$ cat src/rtl/pos_pkg.sv
// Shared definitions for the position route scheduler: walker state codes,
// position codes, route decision bit indices, controller states, and the
// walker transition / position decode helpers.
package pos_pkg;

    // Walker state encoding
    localparam logic [3:0] S0  = 4'd0;
    localparam logic [3:0] S1  = 4'd1;
    localparam logic [3:0] S2  = 4'd2;
    localparam logic [3:0] S3  = 4'd3;
    localparam logic [3:0] S4  = 4'd4;
    localparam logic [3:0] S5  = 4'd5;
    localparam logic [3:0] S6  = 4'd6;
    localparam logic [3:0] S7  = 4'd7;
    localparam logic [3:0] S8  = 4'd8;
    localparam logic [3:0] S9  = 4'd9;
    localparam logic [3:0] S10 = 4'd10;
    localparam logic [3:0] S11 = 4'd11;
    localparam logic [3:0] S12 = 4'd12;
    localparam logic [3:0] S13 = 4'd13;
    localparam logic [3:0] S14 = 4'd14;
    localparam logic [3:0] S15 = 4'd15;

    // Position codes driven to the actuator
    localparam logic [1:0] POS_00 = 2'b00;
    localparam logic [1:0] POS_01 = 2'b01;
    localparam logic [1:0] POS_10 = 2'b10;
    localparam logic [1:0] POS_11 = 2'b11;

    // Route word decision bit indices (a is the MSB, g the LSB)
    localparam int RB_A = 6;
    localparam int RB_B = 5;
    localparam int RB_C = 4;
    localparam int RB_D = 3;
    localparam int RB_E = 2;
    localparam int RB_F = 1;
    localparam int RB_G = 0;

    // Controller states
    typedef enum logic {
        IDLE = 1'b0,
        RUN  = 1'b1
    } ctrl_state_t;

    // Walker transition taken on a step, steered by the route decision bits
    function automatic logic [3:0] walker_next(input logic [3:0] st, input logic [6:0] route);
        logic [3:0] nxt;
        case (st)
            S0:            nxt = S1;
            S1:            nxt = route[RB_A] ? S2 : S3;
            S2, S3:        nxt = route[RB_B] ? S4 : S5;
            S4, S5:        nxt = S6;
            S6:            nxt = route[RB_C] ? S8 : S7;
            S7, S8:        nxt = route[RB_D] ? S9 : S10;
            S9, S10:       nxt = route[RB_E] ? S11 : (route[RB_F] ? S12 : S13);
            S11, S12, S13: nxt = S14;
            S14:           nxt = route[RB_G] ? S15 : S0;
            S15:           nxt = S0;
            default:       nxt = S0;
        endcase
        return nxt;
    endfunction

    // Actuator position for a given walker state
    function automatic logic [1:0] pos_decode(input logic [3:0] st);
        logic [1:0] p;
        case (st)
            S0, S1, S6, S7, S14: p = POS_00;
            S10:                 p = POS_11;
            S12:                 p = POS_10;
            default:             p = POS_01;
        endcase
        return p;
    endfunction

endpackage

$ cat src/rtl/pos_walker.sv
// Position walker: 16-state route-steered sequencer. Advances only on step,
// returns home on abort_clr, and presents the decoded actuator position.
// pos is registered together with the state, so it always equals the
// decode of the current state.
module pos_walker
    import pos_pkg::*;
(
    input  logic       clk,
    input  logic       rst_n,
    input  logic       step,
    input  logic [6:0] route,
    input  logic       abort_clr,
    output logic [3:0] state,
    output logic [1:0] pos
);

    logic [3:0] state_r;
    logic [1:0] pos_r;
    logic [3:0] next_state_s;

    // Next walker state from the current state and latched route bits
    always_comb begin
        next_state_s = walker_next(state_r, route);
    end

    // Walker state and position register: abort homes it, step advances it
    always_ff @(posedge clk or negedge rst_n) begin
        if (!rst_n) begin
            state_r <= S0;
            pos_r   <= POS_00;
        end else if (abort_clr) begin
            state_r <= S0;
            pos_r   <= POS_00;
        end else if (step) begin
            state_r <= next_state_s;
            pos_r   <= pos_decode(next_state_s);
        end else begin
            state_r <= state_r;
            pos_r   <= pos_r;
        end
    end

    assign state = state_r;
    assign pos   = pos_r;

endmodule

$ cat src/rtl/pos_route_sched.sv
// Position route scheduler: round-robin arbitration between two requesters,
// route/dwell latching, dwell pacing of the walker and pass completion.
// Optional feature: define POS_SCHED_ABORT_EN to add the abort/abort_ack
// ports, which cut a running pass short and home the walker.
module pos_route_sched
    import pos_pkg::*;
#(
    parameter int DWELL_W = 4
) (
    input  logic               clk,
    input  logic               rst_n,
    input  logic [1:0]         req,
    input  logic [6:0]         route0,
    input  logic [6:0]         route1,
    input  logic [DWELL_W-1:0] dwell,
`ifdef POS_SCHED_ABORT_EN
    input  logic               abort,
    output logic               abort_ack,
`endif
    output logic [1:0]         gnt,
    output logic               owner,
    output logic               busy,
    output logic               done,
    output logic               step,
    output logic [3:0]         walk_state,
    output logic [1:0]         pos
);

    ctrl_state_t        ctrl_r;
    logic [6:0]         route_r;
    logic [DWELL_W-1:0] dwell_r;
    logic [DWELL_W-1:0] cnt_r;
    logic               ptr_r;
    logic [1:0]         gnt_r;
    logic               owner_r;
    logic               busy_r;
    logic               done_r;
    logic               step_r;
`ifdef POS_SCHED_ABORT_EN
    logic               abort_ack_r;
`endif

    logic               win_valid_s;
    logic               win_idx_s;
    logic               last_step_s;
    logic               abort_run_s;
    logic [DWELL_W-1:0] cnt_inc_s;
    logic [3:0]         walk_state_s;

    // Arbitration: a lone requester wins, contention goes to the pointer's favourite
    always_comb begin
        win_valid_s = 1'b0;
        win_idx_s   = 1'b0;
        case (req)
            2'b01: begin
                win_valid_s = 1'b1;
                win_idx_s   = 1'b0;
            end
            2'b10: begin
                win_valid_s = 1'b1;
                win_idx_s   = 1'b1;
            end
            2'b11: begin
                win_valid_s = 1'b1;
                win_idx_s   = ptr_r;
            end
            default: begin
                win_valid_s = 1'b0;
                win_idx_s   = 1'b0;
            end
        endcase
    end

    // Pass-end detection and counter increment for the pacing logic
    always_comb begin
        last_step_s = step_r && (walker_next(walk_state_s, route_r) == S0);
        cnt_inc_s   = cnt_r + {{(DWELL_W-1){1'b0}}, 1'b1};
`ifdef POS_SCHED_ABORT_EN
        abort_run_s = abort && (ctrl_r == RUN);
`else
        abort_run_s = 1'b0;
`endif
    end

    // Controller FSM: grant and latch in IDLE, pace the walker in RUN.
    // step_r is precomputed so it is high exactly in cycles where the
    // running count equals the latched dwell.
    always_ff @(posedge clk or negedge rst_n) begin
        if (!rst_n) begin
            ctrl_r      <= IDLE;
            route_r     <= 7'b0000000;
            dwell_r     <= {DWELL_W{1'b0}};
            cnt_r       <= {DWELL_W{1'b0}};
            ptr_r       <= 1'b0;
            gnt_r       <= 2'b00;
            owner_r     <= 1'b0;
            busy_r      <= 1'b0;
            done_r      <= 1'b0;
            step_r      <= 1'b0;
`ifdef POS_SCHED_ABORT_EN
            abort_ack_r <= 1'b0;
`endif
        end else begin
            gnt_r       <= 2'b00;
            done_r      <= 1'b0;
`ifdef POS_SCHED_ABORT_EN
            abort_ack_r <= 1'b0;
`endif
            case (ctrl_r)
                IDLE: begin
                    if (win_valid_s) begin
                        ctrl_r  <= RUN;
                        busy_r  <= 1'b1;
                        gnt_r   <= win_idx_s ? 2'b10 : 2'b01;
                        owner_r <= win_idx_s;
                        route_r <= win_idx_s ? route1 : route0;
                        dwell_r <= dwell;
                        cnt_r   <= {DWELL_W{1'b0}};
                        step_r  <= (dwell == {DWELL_W{1'b0}});
                        if (req == 2'b11) begin
                            ptr_r <= ~win_idx_s;
                        end else begin
                            ptr_r <= ptr_r;
                        end
                    end else begin
                        busy_r <= 1'b0;
                        step_r <= 1'b0;
                    end
                end
                RUN: begin
                    if (abort_run_s) begin
                        ctrl_r      <= IDLE;
                        busy_r      <= 1'b0;
                        cnt_r       <= {DWELL_W{1'b0}};
                        step_r      <= 1'b0;
`ifdef POS_SCHED_ABORT_EN
                        abort_ack_r <= 1'b1;
`endif
                    end else if (last_step_s) begin
                        ctrl_r <= IDLE;
                        busy_r <= 1'b0;
                        cnt_r  <= {DWELL_W{1'b0}};
                        step_r <= 1'b0;
                        done_r <= 1'b1;
                    end else if (step_r) begin
                        cnt_r  <= {DWELL_W{1'b0}};
                        step_r <= (dwell_r == {DWELL_W{1'b0}});
                    end else begin
                        cnt_r  <= cnt_inc_s;
                        step_r <= (cnt_inc_s == dwell_r);
                    end
                end
                default: begin
                    ctrl_r <= IDLE;
                    busy_r <= 1'b0;
                    step_r <= 1'b0;
                end
            endcase
        end
    end

    pos_walker u_walker (
        .clk       (clk),
        .rst_n     (rst_n),
        .step      (step_r),
        .route     (route_r),
        .abort_clr (abort_run_s),
        .state     (walk_state_s),
        .pos       (pos)
    );

    assign gnt        = gnt_r;
    assign owner      = owner_r;
    assign busy       = busy_r;
    assign done       = done_r;
    assign step       = step_r;
    assign walk_state = walk_state_s;
`ifdef POS_SCHED_ABORT_EN
    assign abort_ack  = abort_ack_r;
`endif

endmodule

$ cat config.mk
export PLATFORM = asap7
export DESIGN_NAME = pos_route_sched
export DESIGN_NICKNAME = d
export VERILOG_FILES = /design/src/rtl/pos_pkg.sv /design/src/rtl/pos_walker.sv /design/src/rtl/pos_route_sched.sv
export SDC_FILE = /design/constraint.sdc
export NUM_CORES = 1
export LEC_CHECK = 0
export BUFFER_PORTS_ARGS = -buffer_cell BUFx2_ASAP7_75t_R
export CAP_MARGIN = 10
export CORE_ASPECT_RATIO = 0.9
export CORE_MARGIN = 1.5
export CORE_UTILIZATION = 60
export CORNER = TC
export CTS_CLUSTER_SIZE = 25
export DETAILED_ROUTE_END_ITERATION = 8
export MAX_ROUTING_LAYER = M5
export PLACE_DENSITY = 0.94
export REMOVE_ABC_BUFFERS = 1
export SYNTH_ARGS = -nofsm -noshare
export SYNTH_HDL_FRONTEND = slang
export SYNTH_SLANG_ARGS = --single-unit
export TNS_END_PERCENT = 5
$ cat constraint.sdc
# times in ps, capacitances in fF
create_clock -name clk -period 910 [get_ports clk]
set_input_delay 91 -clock clk [delete_from_list [all_inputs] [get_ports clk]]
set_output_delay 91 -clock clk [all_outputs]
set_load 5 [all_outputs]
==> results.cfg, run 1 <==
[clock_tree]
clkTransAtPathRegs_ps = 30
cts_tree = done
clock_sink_count = 29
root_buffer = BUFx2
cts_buffers = 5
post_cts_resize_count = 0
cts_setup_buffers = 0
clock_latency_ps = 51
clockBufferDepth = 2
hold_buffers = 0
cts-htree-levels = 2

[logic_synthesis]
synth_top_area_share_pct = 42.50
avgSynthCellArea_um2 = 0.1347
yosysUniqueCellTypes = 30
syn_inst = 192
yosysWarnings = 1
syn_area_um2 = 25.87
ys.flop_type = DFFASRHQNx1
ys_seq_area_share_pct = 42.50
ys_async_sr_fraction_pct = 100.0
synth_seq_cells = 29
synth_area_leader_cell = DFFASRHQNx1
synthTopCellsByArea = DFFASRHQNx1 (43%), NAND2x1 (6.1%), INVx1 (4.9%), AO21x1 (4.4%), OA211x2 (3.2%)

[cells_and_area]
areaGrowthSynthToFinish_pct = 18.04
layout.nets = 270
drive_gt1_share_pct = 31.73
diodes = 0
final_common_cell = BUFx2
final_cell_mix = BUFx2 (38), INVx1 (29), DFFASRHQNx1 (29), TIEHIx1 (29), NAND2x1 (18)

[floorplanning]
placementRows = 22
dieArea_um2 = 91.54
die_h_um = 9.228
die_width_um = 9.920
fp.coreArea_um2 = 40.74
initial_core_util_pct = 63.49
ios = 34

[route]
drt-pass1-iter-count = 2
viasPerCell = 6.509
drcViolationCount = 0
routed_wl_um = 457
drt-initial-drc-count = 55
via_count = 1907
ant_nets = 0
routedWlPerCell_um = 1.560

[sta]
max_freq_ghz = 2.856
hold_viol = 0
period_needed_ps = 350.1
setup_violations = 0
timing.hold.ws_ps = 54.35
slew_headroom_pct = 57.18
drv_slew = 0
worst_pin_slew_ps = 137.0
rsz0062_at_grt = false
finalCritPeriodShare_pct = 38.47
clock_skew_ps = 4.391
fin_setup_tns_ps = 0

[setup_path]
crit_path_frequent_cell = OR4x1
start_kind = flop
path_cells = INVx1, AND4x1, OR4x1, OR4x1, OR5x1, AO32x1
cp_max_fo = 13
reg2reg_depth = 6
r2r_setup_slack_ps = 560
arrival_ps = 396
slowest_stage = DFFASRHQNx1
critPathMaxStageDelay_ps = 108
endpoint_kind = flop
worstPathRequired_ps = 956
crit_type = flop to flop

[pwr]
ir_drop_mv = 2.306
p_leak_nw = 19.60
power_density_nw_per_um2 = 7835

[placement]
gp_congestion = 0.5970
dp_hpwl_um = 361.5
port_buffers = 33

[run_status]
status = finished, final reports clean

[run]
cap_violations = 0

[grt]
overflow = 0
grt_pass1_vias = 1808
gr-usage-all-layers_pct = 8.420
grt_pass1_wl_um = 783
grt_max_degree = 30

[hold_path]
hold_class = input port to async pin
Yosys cell counts, drive strengths merged (5+ instances only):
master / n
OA21: 8
OR4: 5
DFFASRHQN: 29
AOI21: 6
OR3: 8
AND3: 5
OA211: 7
AO21: 13
AND4: 7
NAND2: 18
AND2: 7
INV: 32
BUF: 12
NOR2: 9
through the flow:
| stage | setup slack [ps] | total power, W | utilization [%] | area (um^2) | cells |
|---|---|---|---|---|---|
| 6_report | 559.9 | 0.0002392 | 74.95 | 30.53 | 293 |
| 5_1_grt | 550.1 | 0.0002484 | 74.95 | 30.53 | 293 |
| 4_1_cts | 560.0 | 0.0002394 | 74.95 | 30.53 | 293 |
| 3_5_place_dp | 569.0 | 0.0002163 | 73.23 | 29.83 | 285 |
| 3_3_place_gp | 571.7 | 0.0002144 | 73.23 | 29.83 | 285 |
| 2_1_floorplan | 556.8 | 0.0001944 | - | 26.14 | 208 |
where the power goes:
part	internal [W]	total [W]	switching [W]
Sequential	0.0000611	0.0000891	0.0000280
Combinational	0.0000649	0.000126	0.0000612
Clock	0.0000102	0.0000240	0.0000138
Total	0.000136	0.000239	0.000103
state kept, by name (all words and copies together), names as in the netlist:
name and cells:
busy 1, cnt_r 4, ctrl_r 1, done 1, dwell_r 4, gnt 2
owner 1, ptr_r 1, route_r 7, step 1, u_walker.pos 2, u_walker.state 4
routing by layer:
layer | track usage, % | part of all wire [%] | wire length (um)
M2 | 14.98 | 40 | 183
M3 | 11.68 | 44 | 200
M4 | 2.655 | 12 | 53
M5 | 2.491 | 4.4 | 20
M6 | - | 0 | 0
M7 | - | 0 | 0
worst paths after layout:
kind / from / to
worst min register to register: route_r[5]$_DFFE_PN0P_ / route_r[5]$_DFFE_PN0P_
worst max register to register: u_walker.state[1]$_DFFE_PN0P_ / step$_DFF_PN0_
worst min-delay path: rst_n / dwell_r[2]$_DFFE_PN0P_
min in group clk: dwell[2] / dwell_r[2]$_DFFE_PN0P_
worst max-delay path: u_walker.state[1]$_DFFE_PN0P_ / step$_DFF_PN0_
max in group asynchronous: rst_n / u_walker.state[3]$_DFFE_PN0P_
cell type report:
cell class,count,area [um^2]
multi-input cells,118,12.44
flip-flops and latches,29,10.99
fillers,211,10.21
repair buffers,33,2.406
inverters,32,1.443
well taps,44,1.283
tie cells,29,1.268
clock buffers,6,0.5395
clock inverters,2,0.1604
critical path: cells and delay by family, from the launching register on:
kind                   cells  cell delay (ps)
DFF                        1              108
AOI/OAI and AO/OA          1               38
buffers and inverters      1               31
and+or+nand+nor            4              167
logic make-up (layout without fill, tap and decap cells):
group                     after synthesis  after routing  share of synthesized area (%)
xor gates and xnor gates                7              7                          4.340
DFF                                    29             29                          42.50
other                                   1             29                         0.1691
buffers and inverters                  44             73                          9.245
AOI/OAI and AO/OA                      49             49                          21.87
and+or+nand+nor                        62             62                          21.87
(Power assumes the default switching activity.)
==> run 2, diff against run 1 <==
Settings changed: CORE_UTILIZATION 60 to 56, PLACE_DENSITY 0.94 to 0.9.
Clock period 910 ps to 340 ps, I/O delays scaled along.
==> results.cfg, run 2 (synthesis gave the netlist of run 1 again) <==
[pwr]
p_total_w = 0.0006471
ir_drop_mv = 6.544
p_leak_nw = 20.18
power_density_nw_per_um2 = 20780

[grt]
grt_pass1_vias = 1740
overflow = 0
gr-usage-all-layers_pct = 8.296
grt_max_degree = 30
grt_pass1_wl_um = 781

[floorplanning]
die_h_um = 9.447
dieArea_um2 = 96.01
initial_core_util_pct = 58.43
placementRows = 23
ios = 34
fp.coreArea_um2 = 44.26
die_width_um = 10.16

[setup_path]
start_kind = flop
reg2reg_depth = 6
worstPathRequired_ps = 385
r2r-end = step$_DFF_PN0_
cp_max_fo = 7
critPathMaxStageDelay_ps = 86
slowest_stage = DFFASRHQNx1
r2r-start = u_walker.state[0]$_DFFE_PN0P_
crit_path_start = u_walker.state[0]$_DFFE_PN0P_
path_buf_inv = 0
r2r_setup_slack_ps = 18
crit_type = flop to flop
arrival_ps = 366
crit_path_frequent_cell = AO32x1
path_cells = XOR2x2, AND3x1, AO32x1, AO221x1, OR5x1, AO32x1
endpoint_kind = flop
critical-path-top-delay-family = compound AO/OA/AOI/OAI gates

[sta]
max_freq_ghz = 3.109
period_needed_ps = 321.6
finalCritPeriodShare_pct = 94.59
rsz0062_at_grt = false
drv_slew = 0
clock_skew_ps = 3.605
setup_violations = 0
hold_viol = 0
slew_headroom_pct = 60.46
worst_slack_ps = 18.40
worst_pin_slew_ps = 126.5
timing.hold.ws_ps = 1.180

[cells_and_area]
largest_reg_flops = 7
design_area_um2 = 31.14
drive_gt1_share_pct = 33.85
final_common_cell = BUFx2
final_cell_mix = BUFx2 (43), INVx1 (29), DFFASRHQNx1 (29), TIEHIx1 (29), NAND2x1 (18)
top_register = route_r
layout.nets = 278
diodes = 0
areaGrowthSynthToFinish_pct = 20.41

[route]
drt-pass1-iter-count = 3
viasPerCell = 6.125
wl_m3_um = 227
routedWlPerCell_um = 1.604
drt-initial-drc-count = 44
routed_wl_um = 486
drcViolationCount = 0
via_count = 1856
wl_m4_um = 46
ant_nets = 0
wl_m2_um = 190

[clock_tree]
root_buffer = BUFx2
clock_latency_ps = 49
clock_sink_count = 29
clockBufferDepth = 2
cts_setup_buffers = 0
cts_buffers = 5
clkTransAtPathRegs_ps = 26
post_cts_resize_count = 0
cts_tree = done
cts-htree-levels = 2

[placement]
port_buffers = 33
dp_hpwl_um = 380.9
pre_cts_ws_ps = 24.15
place_area_um2 = 30.41
gp_congestion = 0.6597

[run]
cap_violations = 0

[hold_path]
hold_class = input port to async pin

[run_status]
status = finished, final reports clean
## run 2: routing by layer
metal  share of wire [%]  global-route usage (%)
M2                    39                   14.41
M3                    47                   11.80
M4                   9.5                   2.625
M5                   4.3                   2.472
M6                     0                       -
M7                     0                       -
## run 2: repair_timing
item	4_1_cts	5_1_grt
hold endpoints to repair	0	2
hold buffers	0	2
endpoints found under the setup margin	0	0
## run 2: worst register-to-register path, stage by stage (launching register included)
cell         delay, ps
DFFASRHQNx1         86
XOR2x2              40
AND3x1              21
AO32x1              30
AO221x1             41
OR5x1               62
AO32x1              38
## run 2: cell type report
type	instances	area (um^2)
inverter	32	1.443
tie	29	1.268
fill	233	13.12
sequential	29	10.99
tap	46	1.341
timing repair buffer	41	3.076
clock buffer	8	0.5832
multi-input combinational	118	12.44
## run 2: worst max path at each step
stage,endpoint,slack [ps],cells after the start
finish,step$_DFF_PN0_,18,6
global route,step$_DFF_PN0_,12,6
CTS,step$_DFF_PN0_,19,6
detailed placement,step$_DFF_PN0_,24,6
global placement,step$_DFF_PN0_,29,6
floorplan,step$_DFF_PN0_,-13,6
## run 2: where the power goes
group	internal, W	switching, W
Sequential	0.000164	0.0000500
Clock	0.0000235	0.0000322
Combinational	0.000185	0.000193
## run 2: through the flow
stage	TNS, ps	utilization [%]	instances
floorplan	-30.72	-	208
global placement	0	68.71	293
detailed placement	0	68.71	293
CTS	0	70.03	301
global route	0	70.36	303
finish	0	70.36	303
==> run 3, diff against run 2 <==
Settings changed: HOLD_SLACK_MARGIN from default to 5.0.
==> results.cfg, run 3 (synthesis gave the netlist of run 1 again) <==
[route]
drt-pass1-iter-count = 4
drt-initial-drc-count = 52
via_count = 1925
viasPerCell = 6.250
drcViolationCount = 0
routed.top_layer = M5
ant_nets = 0
wl_m2_um = 189
wl_m3_um = 227
routedWlPerCell_um = 1.607
wl_m4_um = 53
routed_wl_um = 495

[grt]
grt_max_degree = 30
overflow = 0
gr-usage-all-layers_pct = 8.384
grt_pass1_vias = 1734
grt_pass1_wl_um = 788

[setup_path]
r2r-end = step$_DFF_PN0_
r2r-start = u_walker.state[0]$_DFFE_PN0P_
crit_type = flop to flop
reg2reg_depth = 6
start_kind = flop
r2r_setup_slack_ps = 19
critical_path.endpoint = step$_DFF_PN0_
cp_max_fo = 7
worstPathRequired_ps = 385
crit_path_start = u_walker.state[0]$_DFFE_PN0P_
endpoint_kind = flop
arrival_ps = 366

[cells_and_area]
areaGrowthSynthToFinish_pct = 21.81
diodes = 0
final_common_cell = BUFx2
final_cell_mix = BUFx2 (48), INVx1 (29), DFFASRHQNx1 (29), TIEHIx1 (29), NAND2x1 (18)
drive_gt1_share_pct = 35.11
fin_util_pct = 71.18
largest_reg_flops = 7
layout.nets = 283
top_register = route_r
design_area_um2 = 31.51

[sta]
worst_slack_ps = 18.95
drv_slew = 0
slew_headroom_pct = 59.49
period_needed_ps = 321.1
max_freq_ghz = 3.115
setup_violations = 0
rsz0062_at_grt = false
worst_pin_slew_ps = 129.6
clock_skew_ps = 4.046
hold_viol = 0
finalCritPeriodShare_pct = 94.43

[floorplanning]
die_h_um = 9.447
fp.coreArea_um2 = 44.26
dieArea_um2 = 96.01
placementRows = 23
die_width_um = 10.16
initial_core_util_pct = 58.43
ios = 34

[run_status]
status = finished, final reports clean

[pwr]
p_int_w = 0.0003730
switchingPower_w = 0.0002758
clockPowerShare_pct = 8.6
p_total_w = 0.0006488
p_sw_share_pct = 42.50
ir_drop_mv = 6.563
p_leak_nw = 20.52
p_seq_share_pct = 32.9
power_density_nw_per_um2 = 20590
comb_power_share_pct = 58.5

[hold_path]
hold_class = input port to flop
hp-start = route0[6]
whs_path_depth = 2

[clock_tree]
root_buffer = BUFx2
clkTransAtPathRegs_ps = 26
clock_sink_count = 29
cts-htree-levels = 2
clockBufferDepth = 2
cts_buffers = 5
clock_latency_ps = 49
cts_setup_buffers = 0
cts_tree = done

[placement]
dp_hpwl_um = 380.9
place_area_um2 = 30.41
gp_congestion = 0.6597
port_buffers = 33
pre_cts_ws_ps = 24.15

[run]
cap_violations = 0
## run 3: cell types whose count changed in the layout (fill, tap and decap cells not counted)
cell | previous run | this run
BUFx2 | 43 | 48
## run 3: worst max-delay path: stages, from the launching register on
cell and delay [ps]:
DFFASRHQNx1 86, XOR2x2 40, AND3x1 20, AO32x1 30, AO221x1 41, OR5x1 61
AO32x1 37
## run 3: metal layers
metal / vias to the layer above / track usage (%)
M6: 0 / -
M3: 143 / 11.67
M1: 764 / -
M5: 0 / 2.472
M2: 992 / 14.84
M7: - / -
M4: 26 / 2.711
## run 3: power groups by stage
stage	registers, W	logic, W	clock network (W)
floorplan	0.000230	0.000290	0
global placement	0.000215	0.000373	0
detailed placement	0.000217	0.000377	0
CTS	0.000214	0.000379	0.0000565
global route	0.000217	0.000395	0.0000594
finish	0.000214	0.000379	0.0000558
## run 3: worst min path at each step
stage                                   to  slack [ps]
finish              route_r[6]$_DFFE_PN0P_          10
CTS                 route_r[1]$_DFFE_PN0P_           6
detailed placement  route_r[5]$_DFFE_PN0P_          60
global route        route_r[6]$_DFFE_PN0P_           7
global placement    route_r[5]$_DFFE_PN0P_          59
floorplan                 busy$_DFFE_PN0P_          13
## run 3: stage by stage
step	setup TNS [ps]	hold WS [ps]	instances
4_1_cts	0	6.317	305
3_5_place_dp	0	60.07	293
6_report	0	10.00	308
2_1_floorplan	-30.72	12.84	208
3_3_place_gp	0	59.06	293
5_1_grt	0	6.593	308
## run 3: cell type report
type / instances / area (um^2)
sequential: 29 / 10.99
tie: 29 / 1.268
inverter: 32 / 1.443
timing repair buffer: 46 / 3.441
fill: 232 / 12.76
tap: 46 / 1.341
multi-input combinational: 118 / 12.44
clock buffer: 8 / 0.5832
## run 3: timing repair
| item | in CTS | in global routing |
|---|---|---|
| gates resized for setup | 0 | 0 |
| hold buffers | 4 | 3 |
| hold endpoints to repair | 32 | 3 |
